===== config.mk =====
export PLATFORM = asap7
export DESIGN_NAME = fnms_issue_ctrl
export DESIGN_NICKNAME = d
export VERILOG_FILES = /design/src/rtl/fnms_issue_ctrl.sv
export SDC_FILE = /design/constraint.sdc
export NUM_CORES = 1
export LEC_CHECK = 0
export ABC_AREA = 0
export BUFFER_PORTS_ARGS = -buffer_cell BUFx2_ASAP7_75t_R
export CAP_MARGIN = 25
export CELL_PAD_IN_SITES_DETAIL_PLACEMENT = 0
export CELL_PAD_IN_SITES_GLOBAL_PLACEMENT = 1
export CORE_MARGIN = 2.5
export CORE_UTILIZATION = 43
export CORNER = TC
export DETAILED_ROUTE_END_ITERATION = 7
export PLACE_DENSITY = 0.91
export SYNTH_ARGS = -nofsm -noshare
export SYNTH_HDL_FRONTEND = slang
export SYNTH_SLANG_ARGS = --single-unit

===== constraint.sdc =====
# times in ps, capacitances in fF
create_clock -name clk -period 300 [get_ports clk]
set_input_delay 30 -clock clk [delete_from_list [all_inputs] [get_ports clk]]
set_output_delay 30 -clock clk [all_outputs]
set_load 3 [all_outputs]

===== src/rtl/fnms_issue_ctrl.sv =====
// Issue/collect stage around the C - A*B datapath: credit-checked operand issue,
// LATENCY-deep token pipe and result FIFO. Define FNMS_NAN_FLAG_EN to add out_nan.
module fnms_issue_ctrl #(
    parameter int unsigned LATENCY    = 2,
    parameter int unsigned FIFO_DEPTH = 4
) (
    input  logic        clk,
    input  logic        rst,
    input  logic        in_valid,
    output logic        in_ready,
    input  logic [31:0] in_a,
    input  logic [31:0] in_b,
    input  logic [31:0] in_c,
    output logic [31:0] dp_a,
    output logic [31:0] dp_b,
    output logic [31:0] dp_c,
    output logic        dp_en,
    input  logic [31:0] dp_result,
    output logic        out_valid,
    input  logic        out_ready,
    output logic [31:0] out_result,
`ifdef FNMS_NAN_FLAG_EN
    output logic        out_nan,
`endif
    output logic        busy
);

    localparam int unsigned PW = $clog2(FIFO_DEPTH);
    localparam int unsigned CW = $clog2(FIFO_DEPTH + 1);

    logic [LATENCY-1:0] tok;
    logic [LATENCY-1:0] tok_nxt;
    logic [CW-1:0]      in_flight;
    logic [CW-1:0]      fifo_count;
    logic [CW:0]        credit_used;
    logic [PW-1:0]      wr_ptr;
    logic [PW-1:0]      rd_ptr;
    logic [31:0]        mem [FIFO_DEPTH];
    logic               issue;
    logic               tok_exit;
    logic               pop;

    // Credit counts both in-flight ops and queued results, so every token
    // that exits the pipe is guaranteed a free FIFO slot.
    assign credit_used = {1'b0, in_flight} + {1'b0, fifo_count};
    assign in_ready    = !rst && (credit_used < (CW + 1)'(FIFO_DEPTH));
    assign issue       = in_valid && in_ready;
    assign tok_exit    = tok[LATENCY-1];
    assign out_valid   = (fifo_count != '0);
    assign pop         = out_valid && out_ready;
    assign out_result  = out_valid ? mem[rd_ptr] : '0;
    assign busy        = (in_flight != '0) || (fifo_count != '0);

    always_comb begin
        tok_nxt    = '0;
        tok_nxt[0] = issue;
        for (int unsigned i = 1; i < LATENCY; i++) begin
            tok_nxt[i] = tok[i-1];
        end
    end

    always_ff @(posedge clk) begin
        if (rst) begin
            dp_a       <= '0;
            dp_b       <= '0;
            dp_c       <= '0;
            dp_en      <= 1'b0;
            tok        <= '0;
            in_flight  <= '0;
            fifo_count <= '0;
            wr_ptr     <= '0;
            rd_ptr     <= '0;
        end else begin
            if (issue) begin
                dp_a <= in_a;
                dp_b <= in_b;
                dp_c <= in_c;
            end
            tok   <= tok_nxt;
            dp_en <= |tok_nxt;

            case ({issue, tok_exit})
                2'b10:   in_flight <= in_flight + CW'(1);
                2'b01:   in_flight <= in_flight - CW'(1);
                default: ;
            endcase

            case ({tok_exit, pop})
                2'b10:   fifo_count <= fifo_count + CW'(1);
                2'b01:   fifo_count <= fifo_count - CW'(1);
                default: ;
            endcase

            if (tok_exit) wr_ptr <= wr_ptr + PW'(1);
            if (pop)      rd_ptr <= rd_ptr + PW'(1);
        end
    end

    // Storage needs no reset: out_result is gated by fifo_count.
    always_ff @(posedge clk) begin
        if (!rst && tok_exit) begin
            mem[wr_ptr] <= dp_result;
        end
    end

`ifdef FNMS_NAN_FLAG_EN
    logic nan_mem [FIFO_DEPTH];
    logic res_is_nan;

    assign res_is_nan = (dp_result[30:23] == 8'hFF) && (dp_result[22:0] != '0);
    assign out_nan    = out_valid ? nan_mem[rd_ptr] : 1'b0;

    always_ff @(posedge clk) begin
        if (!rst && tok_exit) begin
            nan_mem[wr_ptr] <= res_is_nan;
        end
    end
`endif

endmodule


* Yosys cells after proc, flatten, opt, wreduce, memory -nomap -nowiden
Memory sizes are Yosys's and may differ from the RTL's. A register that Yosys moved wholly into a read port is not among the register bits.
Index checks and enable logic that the tools add are counted.
** Cells by class
- Reduce and logical (&&, ||, !) cells :: 11
- Add/subtract/negate cells :: 7
- Order comparisons :: 1
- Equal/unequal tests :: 4
- Multiplexer cells :: 7
** Operators with widths (count)
- $mux W32 :: 1
- $pmux W3 S2 :: 2
- $add A3 B1 Y3 const B :: 2
- $reduce_bool A3 Y1 :: 2
- $sub A3 B1 Y3 const B :: 2
- $add A2 B1 Y2 const B :: 2
- $add A3 B3 Y4 :: 1
- $eq A2 B1 Y1 const B :: 2
- $eq A2 B2 Y1 const B :: 2
- $logic_and A1 B1 Y1 :: 4
- $lt A4 B3 Y1 const B :: 1
- $mux W2 :: 2
- $reduce_bool A2 Y1 :: 2
- $mux W1 :: 2
- $reduce_or A2 Y1 :: 1
- $logic_not A1 Y1 :: 1
- $logic_or A1 B1 Y1 :: 1
** Word-level totals
- RAM bits :: 128
- Memories :: 1
- Input port bits :: 132
- Output and inout port bits :: 132
- Register bits after elaboration :: 109
- Logic and storage cells :: 40
** Memory list
- mem :: depth 4, width 32, rd ports 1, clocked after Yosys merged registers in 1, write ports 1, line 38 : logic [31:0] mem [FIFO_DEPTH];

* Longest topological paths before layout
Gate-level depths: netlist (run 1).
- Word-level depth :: 6
- Gate-level depth with buffers :: 8
- Gate-level depth less buffers :: 6

* Worst setup path after synthesis (run 1)
OpenSTA, ideal clock, no wires.
- Path type :: reg-to-reg
- Start :: register in_flight[0]
- End :: register dp_a[19]
- Required time :: 279.9 ps
- Setup slack :: 43.5 ps
- Setup time :: 20.1 ps
- Stages on the path, launching flop included :: 8
- Data arrival time :: 236.4 ps
- Cell sequence :: DFFHQNx1 > OAI22x1 > AO211x2 > INVx4 > NAND2x2 > BUFx6f > BUFx6f > OA211x2
** Between the ends
- Longest elaborated chain between the ends :: 4
** Ends and longest elaborated chain
- from (decl) :: line 33 : logic [CW-1:0] in_flight;
- from (signal assigned) :: line 83 : 2'b10: in_flight <= in_flight + CW'(1);
- from (signal assigned) :: line 84 : 2'b01: in_flight <= in_flight - CW'(1);
- $add A3 B3 Y4 :: line 45 : assign credit_used = {1'b0, in_flight} + {1'b0, fifo_count};
- $lt A4 B3 Y1 :: line 46 : assign in_ready = !rst && (credit_used < (CW + 1)'(FIFO_DEPTH));
- $logic_and A1 B1 Y1 :: line 46
- $logic_and A1 B1 Y1 :: line 47 : assign issue = in_valid && in_ready;
- to (signal assigned) :: line 75 : dp_a <= in_a;
- to (decl) :: line 14 : output logic [31:0] dp_a,
Every way passes these cells.
A chain may end at the register's enable or synchronous reset.

==> results.yml, run 1 <==
global_routing:
  grt_pass1_vias: 12100
  grt_overflow: 0
  grt_pass1_wl_um: 6340
  grt_max_degree: 58
  grt_usage_pct: 8.64
pwr:
  p_leak_nw: 207
  vdd_ir_drop_max_v: 0.00407
  totalPowerFinal_mw: 2.60
  powerDensity_nw_per_um2: 12200
synth:
  synth_seq_cells: 239
  seq_area_frac_synth_pct: 46.4
  avgSynthCellArea_um2: 0.127
  yosys_warnings: 1
  syn-num-nets: 1311
  yosys.area.top_type: "DFFHQNx1"
  yosys.cell_types.count: 28
  synthesis.area_um2: 150
  syn_inst: 1179
  netlist.area_leader.share_pct: 46.4
  ys_top_cells_by_area: "DFFHQNx1, AO21x1, OA211x2, NOR2x1, INVx1"
flow_run:
  drv_cap: 0
critical_path:
  reg2reg_slack_ps: 6
  crit_fanout: 18
  start_kind: "flop"
  regToRegStartpoint: "fifo_count[0]$_SDFFE_PP0P_"
  r2r_cells: 9
  r2r_end: "dp_a[12]$_SDFFE_PP0P_"
  cp.arrival_ps: 323
  worst_setup_path_end_kind: "output pin"
  crit_required_ps: 270
  path_class: "flop to output pin"
place:
  portBuffers: 263
  hpwl_um: 2560
  dp_slack_ps: 21.8
  dpl-instance-area_um2: 168
  dp.cells: 1508
  gp_congestion: 0.563
min_path:
  holdCritPathClass: "input port to flop"
  holdPathEnd: "rd_ptr[0]$_SDFFE_PP0P_"
  min_path_cells: 5
  holdCritStartpoint: "out_ready"
floorplanning:
  rows: 68
  start_util_pct: 43.9
  die_h_um: 23.7
  die_area_um2: 561
  die_x_um: 23.7
  ios: 264
  coreArea_um2: 342
timing:
  relSlewSlack_pct: 43.0
  fin_skew_ps: 6.35
  setup_ws_ps: -52.6
  period_minus_slack_ps: 353
  setup-tns-final_ps: -1556
  setup_viol: 34
  final_hold_viol_count: 0
  tightestPinTransition_ps: 182
  rsz0062_at_grt: "true"
  max_freq_mhz: 2840
  drv_slew: 0
  period_share_pct: 118
clock_network:
  htreeDepth: 1
  clk_latency_ps: 102
  root_buffer: "BUFx4"
  clkSinkCount: 239
  cts_buffers: 29
  clk_pin_slew_ps: 15
  cts_max_path_buffers: 3
  cts_tree: "built"
finish:
  mostFrequentLayoutCell: "BUFx2"
  diodes: 0
  drive_gt1_share_pct: 54.3
  nets: 2001
  design_area_um2: 213
  final_cell_mix: "BUFx2, DFFHQNx1, AO21x1"
  area_growth_pct: 42.1
  final_cell_count_no_fill: 2019
route:
  wl_m2_um: 1460
  wl_m4_um: 873
  drc: 0
  m3_wirelength_um: 2200
  wl_per_cell_um: 2.34
  via_per_inst: 6.74
  routed_wl_um: 4720
  ant_nets: 0
  via_count: 13600
  drt_pass1_iterations: 4
  drt-initial-drc-count: 379
run_status:
  status: "complete, but fails checks"
  violations: "negative setup slack"
==> state kept, by name, summed over array words and instances, names as in the netlist, named ones only <==
| name | count |
|---|---|
| dp_a | 32 |
| dp_b | 32 |
| dp_c | 32 |
| dp_en | 1 |
| fifo_count | 3 |
| in_flight | 3 |
| mem | 128 |
| rd_ptr | 2 |
| tok | 2 |
| wr_ptr | 2 |
==> logic make-up after synthesis <==
kind of cell	synth area share [%]
AOI/OAI and AO/OA	28.7
buffers and inverters	10.6
DFF	46.4
and+or+nand+nor	13.7
xor gates and xnor gates	0.640
==> synth_stat cells (all sizes together) <==
cell,count
DFFHQN,239
AO21,228
INV,175
OA211,163
NOR2,130
BUF,99
NAND2,71
OA21,32
AND3,9
AND2,5
AND4,5
XOR2,4
OR2,3
OR3,3
AOI21,2
NAND3,2
OAI21,2
XNOR2,2
AO211,1
NOR3,1
OAI22,1
OR4,1
OR5,1
==> report_power, final <==
group	internal [mW]	switching, mW
Clock	0.386	0.329
Sequential	1.11	0.0731
Combinational	0.414	0.291
Total	1.91	0.693
==> worst max path at each step <==
stage | endpoint | slack [ps] | from
6_report | out_result[9] | -53 | flop
5_1_grt | out_result[31] | -64 | flop
4_1_cts | out_result[11] | -55 | flop
3_5_place_dp | dp_a[11]$_SDFFE_PP0P_ | 22 | in_flight[1]$_SDFFE_PP0P_
3_3_place_gp | dp_a[0]$_SDFFE_PP0P_ | 27 | in_flight[1]$_SDFFE_PP0P_
2_1_floorplan | dp_a[19]$_SDFFE_PP0P_ | 44 | in_flight[0]$_SDFFE_PP0P_
==> repair_timing <==
| action | in CTS | in global routing |
|---|---|---|
| cloned | 6 | 6 |
| setup buffers | 13 | 4 |
| endpoints found under the hold margin | 238 | 128 |
| pin swaps | 3 | 4 |
| gates resized for setup | 66 | 31 |
| hold buffers | 315 | 123 |
| endpoints found under the setup margin | 35 | 131 |
==> routing by layer <==
layer / vias to the layer above / share of wire, % / track usage (%)
M7: - / 0 / 0
M6: 0 / 0.15 / 0
M5: 4 / 3.6 / 1.82
M4: 177 / 19 / 6.74
M3: 1152 / 47 / 17.0
M2: 6993 / 31 / 16.8
M1: 5278 / - / -
==> per-stage QoR <==
step,hold slack [ps],util (%)
after floorplan,38.2,-
after global placement,51.8,49.2
final,5.27,62.4
after CTS,-42.3,59.0
after detailed placement,51.5,49.2
after global routing,-0.581,62.4
==> worst max-delay path, cell delays in order, from the launching register on <==
cell and delay (ps):
DFFHQNx3 76, BUFx4f 30, BUFx12f 21, NAND2x1 15, OA211x2 28, OA21x2 22
BUFx3 20
==> area by class of cell <==
class	instances	area (µm²)
clock buffers	44	6.30
clock inverters	1	0.0729
fillers	1500	129
inverters	175	7.73
multi-input cells	666	64.9
flip-flops and latches	239	69.7
well taps	136	3.97
repair buffers	758	60.8
No activity file was read; power rests on OpenSTA's default activity.
==> run 2: changes to the inputs <==
==> config.mk (replaced) <==
export PLATFORM = asap7
export DESIGN_NAME = fnms_issue_ctrl
export DESIGN_NICKNAME = d
export VERILOG_FILES = /design/src/rtl/fnms_issue_ctrl.sv
export SDC_FILE = /design/constraint.sdc
export NUM_CORES = 1
export LEC_CHECK = 0
export ABC_AREA = 1
export BUFFER_PORTS_ARGS = -buffer_cell BUFx2_ASAP7_75t_R
export CAP_MARGIN = 25
export CELL_PAD_IN_SITES_DETAIL_PLACEMENT = 0
export CELL_PAD_IN_SITES_GLOBAL_PLACEMENT = 1
export CORE_MARGIN = 2.5
export CORE_UTILIZATION = 46
export CORNER = TC
export DETAILED_ROUTE_END_ITERATION = 7
export MAX_ROUTING_LAYER = M5
export PLACE_DENSITY = 0.95
export SYNTH_ARGS = -nofsm -noshare
export SYNTH_HDL_FRONTEND = slang
export SYNTH_SLANG_ARGS = --single-unit
==> constraint.sdc (replaced) <==
# times in ps, capacitances in fF
create_clock -name clk -period 440 [get_ports clk]
set_input_delay 44 -clock clk [delete_from_list [all_inputs] [get_ports clk]]
set_output_delay 44 -clock clk [all_outputs]
set_load 3 [all_outputs]
==> run 2 against run 1 <==
The run now ends clean; largest power group is now combinational cells; critical path depth is 1 lower; via count is 13% lower; core utilization is 0.50 points lower; global-route usage is 2.4 points higher; critical path type unchanged; register-to-register slack better by 110 ps; synthesized cell count is 5.8% lower; area after synthesis is 2.8% lower; first-iteration DRC count is 28% lower.
==> results.yml, run 2 <==
route:
  top_layer: "M5"
  ant_nets: 0
  wl_per_cell_um: 2.17
  via_per_inst: 6.66
  via_count: 11900
  wl_m4_um: 680
  drt-initial-drc-count: 274
  wl_m2_um: 1340
  drt_pass1_iterations: 4
  drc: 0
  routed_wl_um: 3880
  m3_wirelength_um: 1680
critical_path:
  reg2reg_slack_ps: 117
  start_kind: "flop"
  worst_setup_path_end_kind: "output pin"
  r2r_end: "dp_a[4]$_SDFFE_PP0P_"
  path_class: "flop to output pin"
  regToRegStartpoint: "in_flight[2]$_SDFFE_PP0P_"
  r2r_cells: 6
  worstSetupStartpoint: "fifo_count[1]$_SDFFE_PP0P_"
  cp.arrival_ps: 375
  crit_required_ps: 396
  crit_fanout: 25
place:
  dp_slack_ps: 122
  dpl-instance-area_um2: 164
  hpwl_um: 2510
  dp.cells: 1438
  gp_congestion: 0.592
  portBuffers: 263
timing:
  period_share_pct: 95.3
  period_minus_slack_ps: 419
  fin_skew_ps: 8.95
  setup_ws_ps: 20.5
  max_freq_mhz: 2380
  setup-tns-final_ps: 0
  setup_viol: 0
  holdWs_ps: 4.32
  relSlewSlack_pct: 40.0
  final_hold_viol_count: 0
  tightestPinTransition_ps: 192
  rsz0062_at_grt: "false"
  drv_slew: 0
synth:
  seq_area_frac_synth_pct: 47.7
  yosysMostFrequentCell: "AO21x1"
  netlist.area_leader.share_pct: 47.7
  syn_inst: 1111
  yosys.area.top_type: "DFFHQNx1"
  avgSynthCellArea_um2: 0.131
  synth_seq_cells: 239
  synth-main-ff-cell: "DFFHQNx1"
  ys_top_cells_by_area: "DFFHQNx1, AO21x1, OA21x2, NOR2x1, INVx1"
  async_flop_share_pct: 0
  synthesis.area_um2: 146
  syn-num-nets: 1243
  yosys_warnings: 1
  yosys.cell_types.count: 25
  synth_top_cells_by_count: "AO21x1, DFFHQNx1, OA21x2"
floorplanning:
  start_util_pct: 46.8
  die_h_um: 22.8
  rows: 65
  ios: 264
  coreArea_um2: 312
  die_x_um: 22.8
  die_area_um2: 521
clock_network:
  cts_tree: "built"
  htreeDepth: 1
  cts_buffers: 29
  clk_pin_slew_ps: 16
  cts_max_path_buffers: 3
  cts_setup_buffers: 0
  root_buffer: "BUFx4"
  clk_latency_ps: 102
  clkSinkCount: 239
global_routing:
  grt_pass1_vias: 11000
  grt_pass1_wl_um: 5870
  grt_overflow: 0
  grt_max_degree: 97
  grt_usage_pct: 11.0
flow_run:
  drv_cap: 0
min_path:
  holdCritPathClass: "input port to flop"
  min_path_cells: 4
  holdCritStartpoint: "dp_result[29]"
  holdPathEnd: "mem[3][29]$_DFFE_PP_"
finish:
  nFillCells: 1402
  drive_gt1_share_pct: 51.0
  regMostFlops: "mem"
  post-route-util_pct: 61.9
  design_area_um2: 193
  largest_reg_flops: 128
  mostFrequentLayoutCell: "BUFx2"
  area_growth_pct: 32.2
  final_cell_mix: "BUFx2, AO21x1, DFFHQNx1"
  nets: 1767
  diodes: 0
  final_cell_count_no_fill: 1787
run_status:
  status: "completed"
pwr:
  vdd_ir_drop_max_v: 0.00479
  totalPowerFinal_mw: 2.53
  p_leak_nw: 175
  powerDensity_nw_per_um2: 13100
-- run 2: cell types whose count changed in the layout (fill, tap and decap cells not counted), moves of 12 or more --
cell,delta
OA21x2,+167
OA211x2,-163
BUFx2,-110
INVx1,-60
NAND2x1,-60
BUFx3,-37
AOI21x1,+33
AO21x1,+31
BUFx6f,-20
NOR2x1,+12
-- run 2: how the worst max path moves through the flow --
stage                                       end  slack, ps  cells past startpoint
after CTS                        out_result[21]         13                      5
after floorplan           dp_a[19]$_SDFFE_PP0P_        184                      7
after global placement    dp_c[14]$_SDFFE_PP0P_        124                      6
after global routing             out_result[27]          2                      5
final                            out_result[30]         21                      5
after detailed placement         out_result[21]        122                      5
-- run 2: what timing repair did --
action	CTS	global route
endpoints found under the hold margin	234	69
endpoints found under the setup margin	0	17
resized for setup	0	4
hold buffers	275	21
-- run 2: layout make-up --
class	instances	area, µm²	area share, %
Sequential cell	239	69.7	36.1
Multi-Input combinational cell	673	64.2	33.2
Timing Repair Buffer	576	42.7	22.1
Clock buffer	50	7.22	3.74
Inverter	116	5.15	2.67
Tap cell	130	3.79	1.96
Clock inverter	3	0.248	0.128
-- run 2: kinds of logic (layout without fill, tap and decap cells) --
kind of cell / count (synthesis) / in the layout / synth area share [%]
XOR/XNOR: 1 / 1 / 0.110
AO/OA/AOI/OAI: 500 / 500 / 32.8
AND/OR/NAND/NOR: 172 / 172 / 11.0
buffers and inverters: 199 / 745 / 8.32
flip-flops: 239 / 239 / 47.7
-- run 2: routing by layer --
| layer | track usage [%] | vias to the layer above |
|---|---|---|
| M1 | - | 4718 |
| M2 | 17.4 | 6135 |
| M3 | 15.8 | 870 |
| M4 | 6.23 | 179 |
| M6 | - | 0 |
| M5 | 2.36 | 0 |
| M7 | - | - |
-- run 2: where the power goes --
group          internal (mW)  leakage [nW]  switching (mW)
Clock                  0.301          9.68           0.232
Combinational          0.476           113           0.538
Sequential             0.894          53.0          0.0845
Total                   1.67           175           0.854
-- run 2: worst max-delay path, stage by stage, from the launching register on --
cell and delay, ps:
DFFHQNx2 77, NAND2x2 26, NOR2x2 40, BUFx4f 49, AOI21x1 27, BUFx2 29
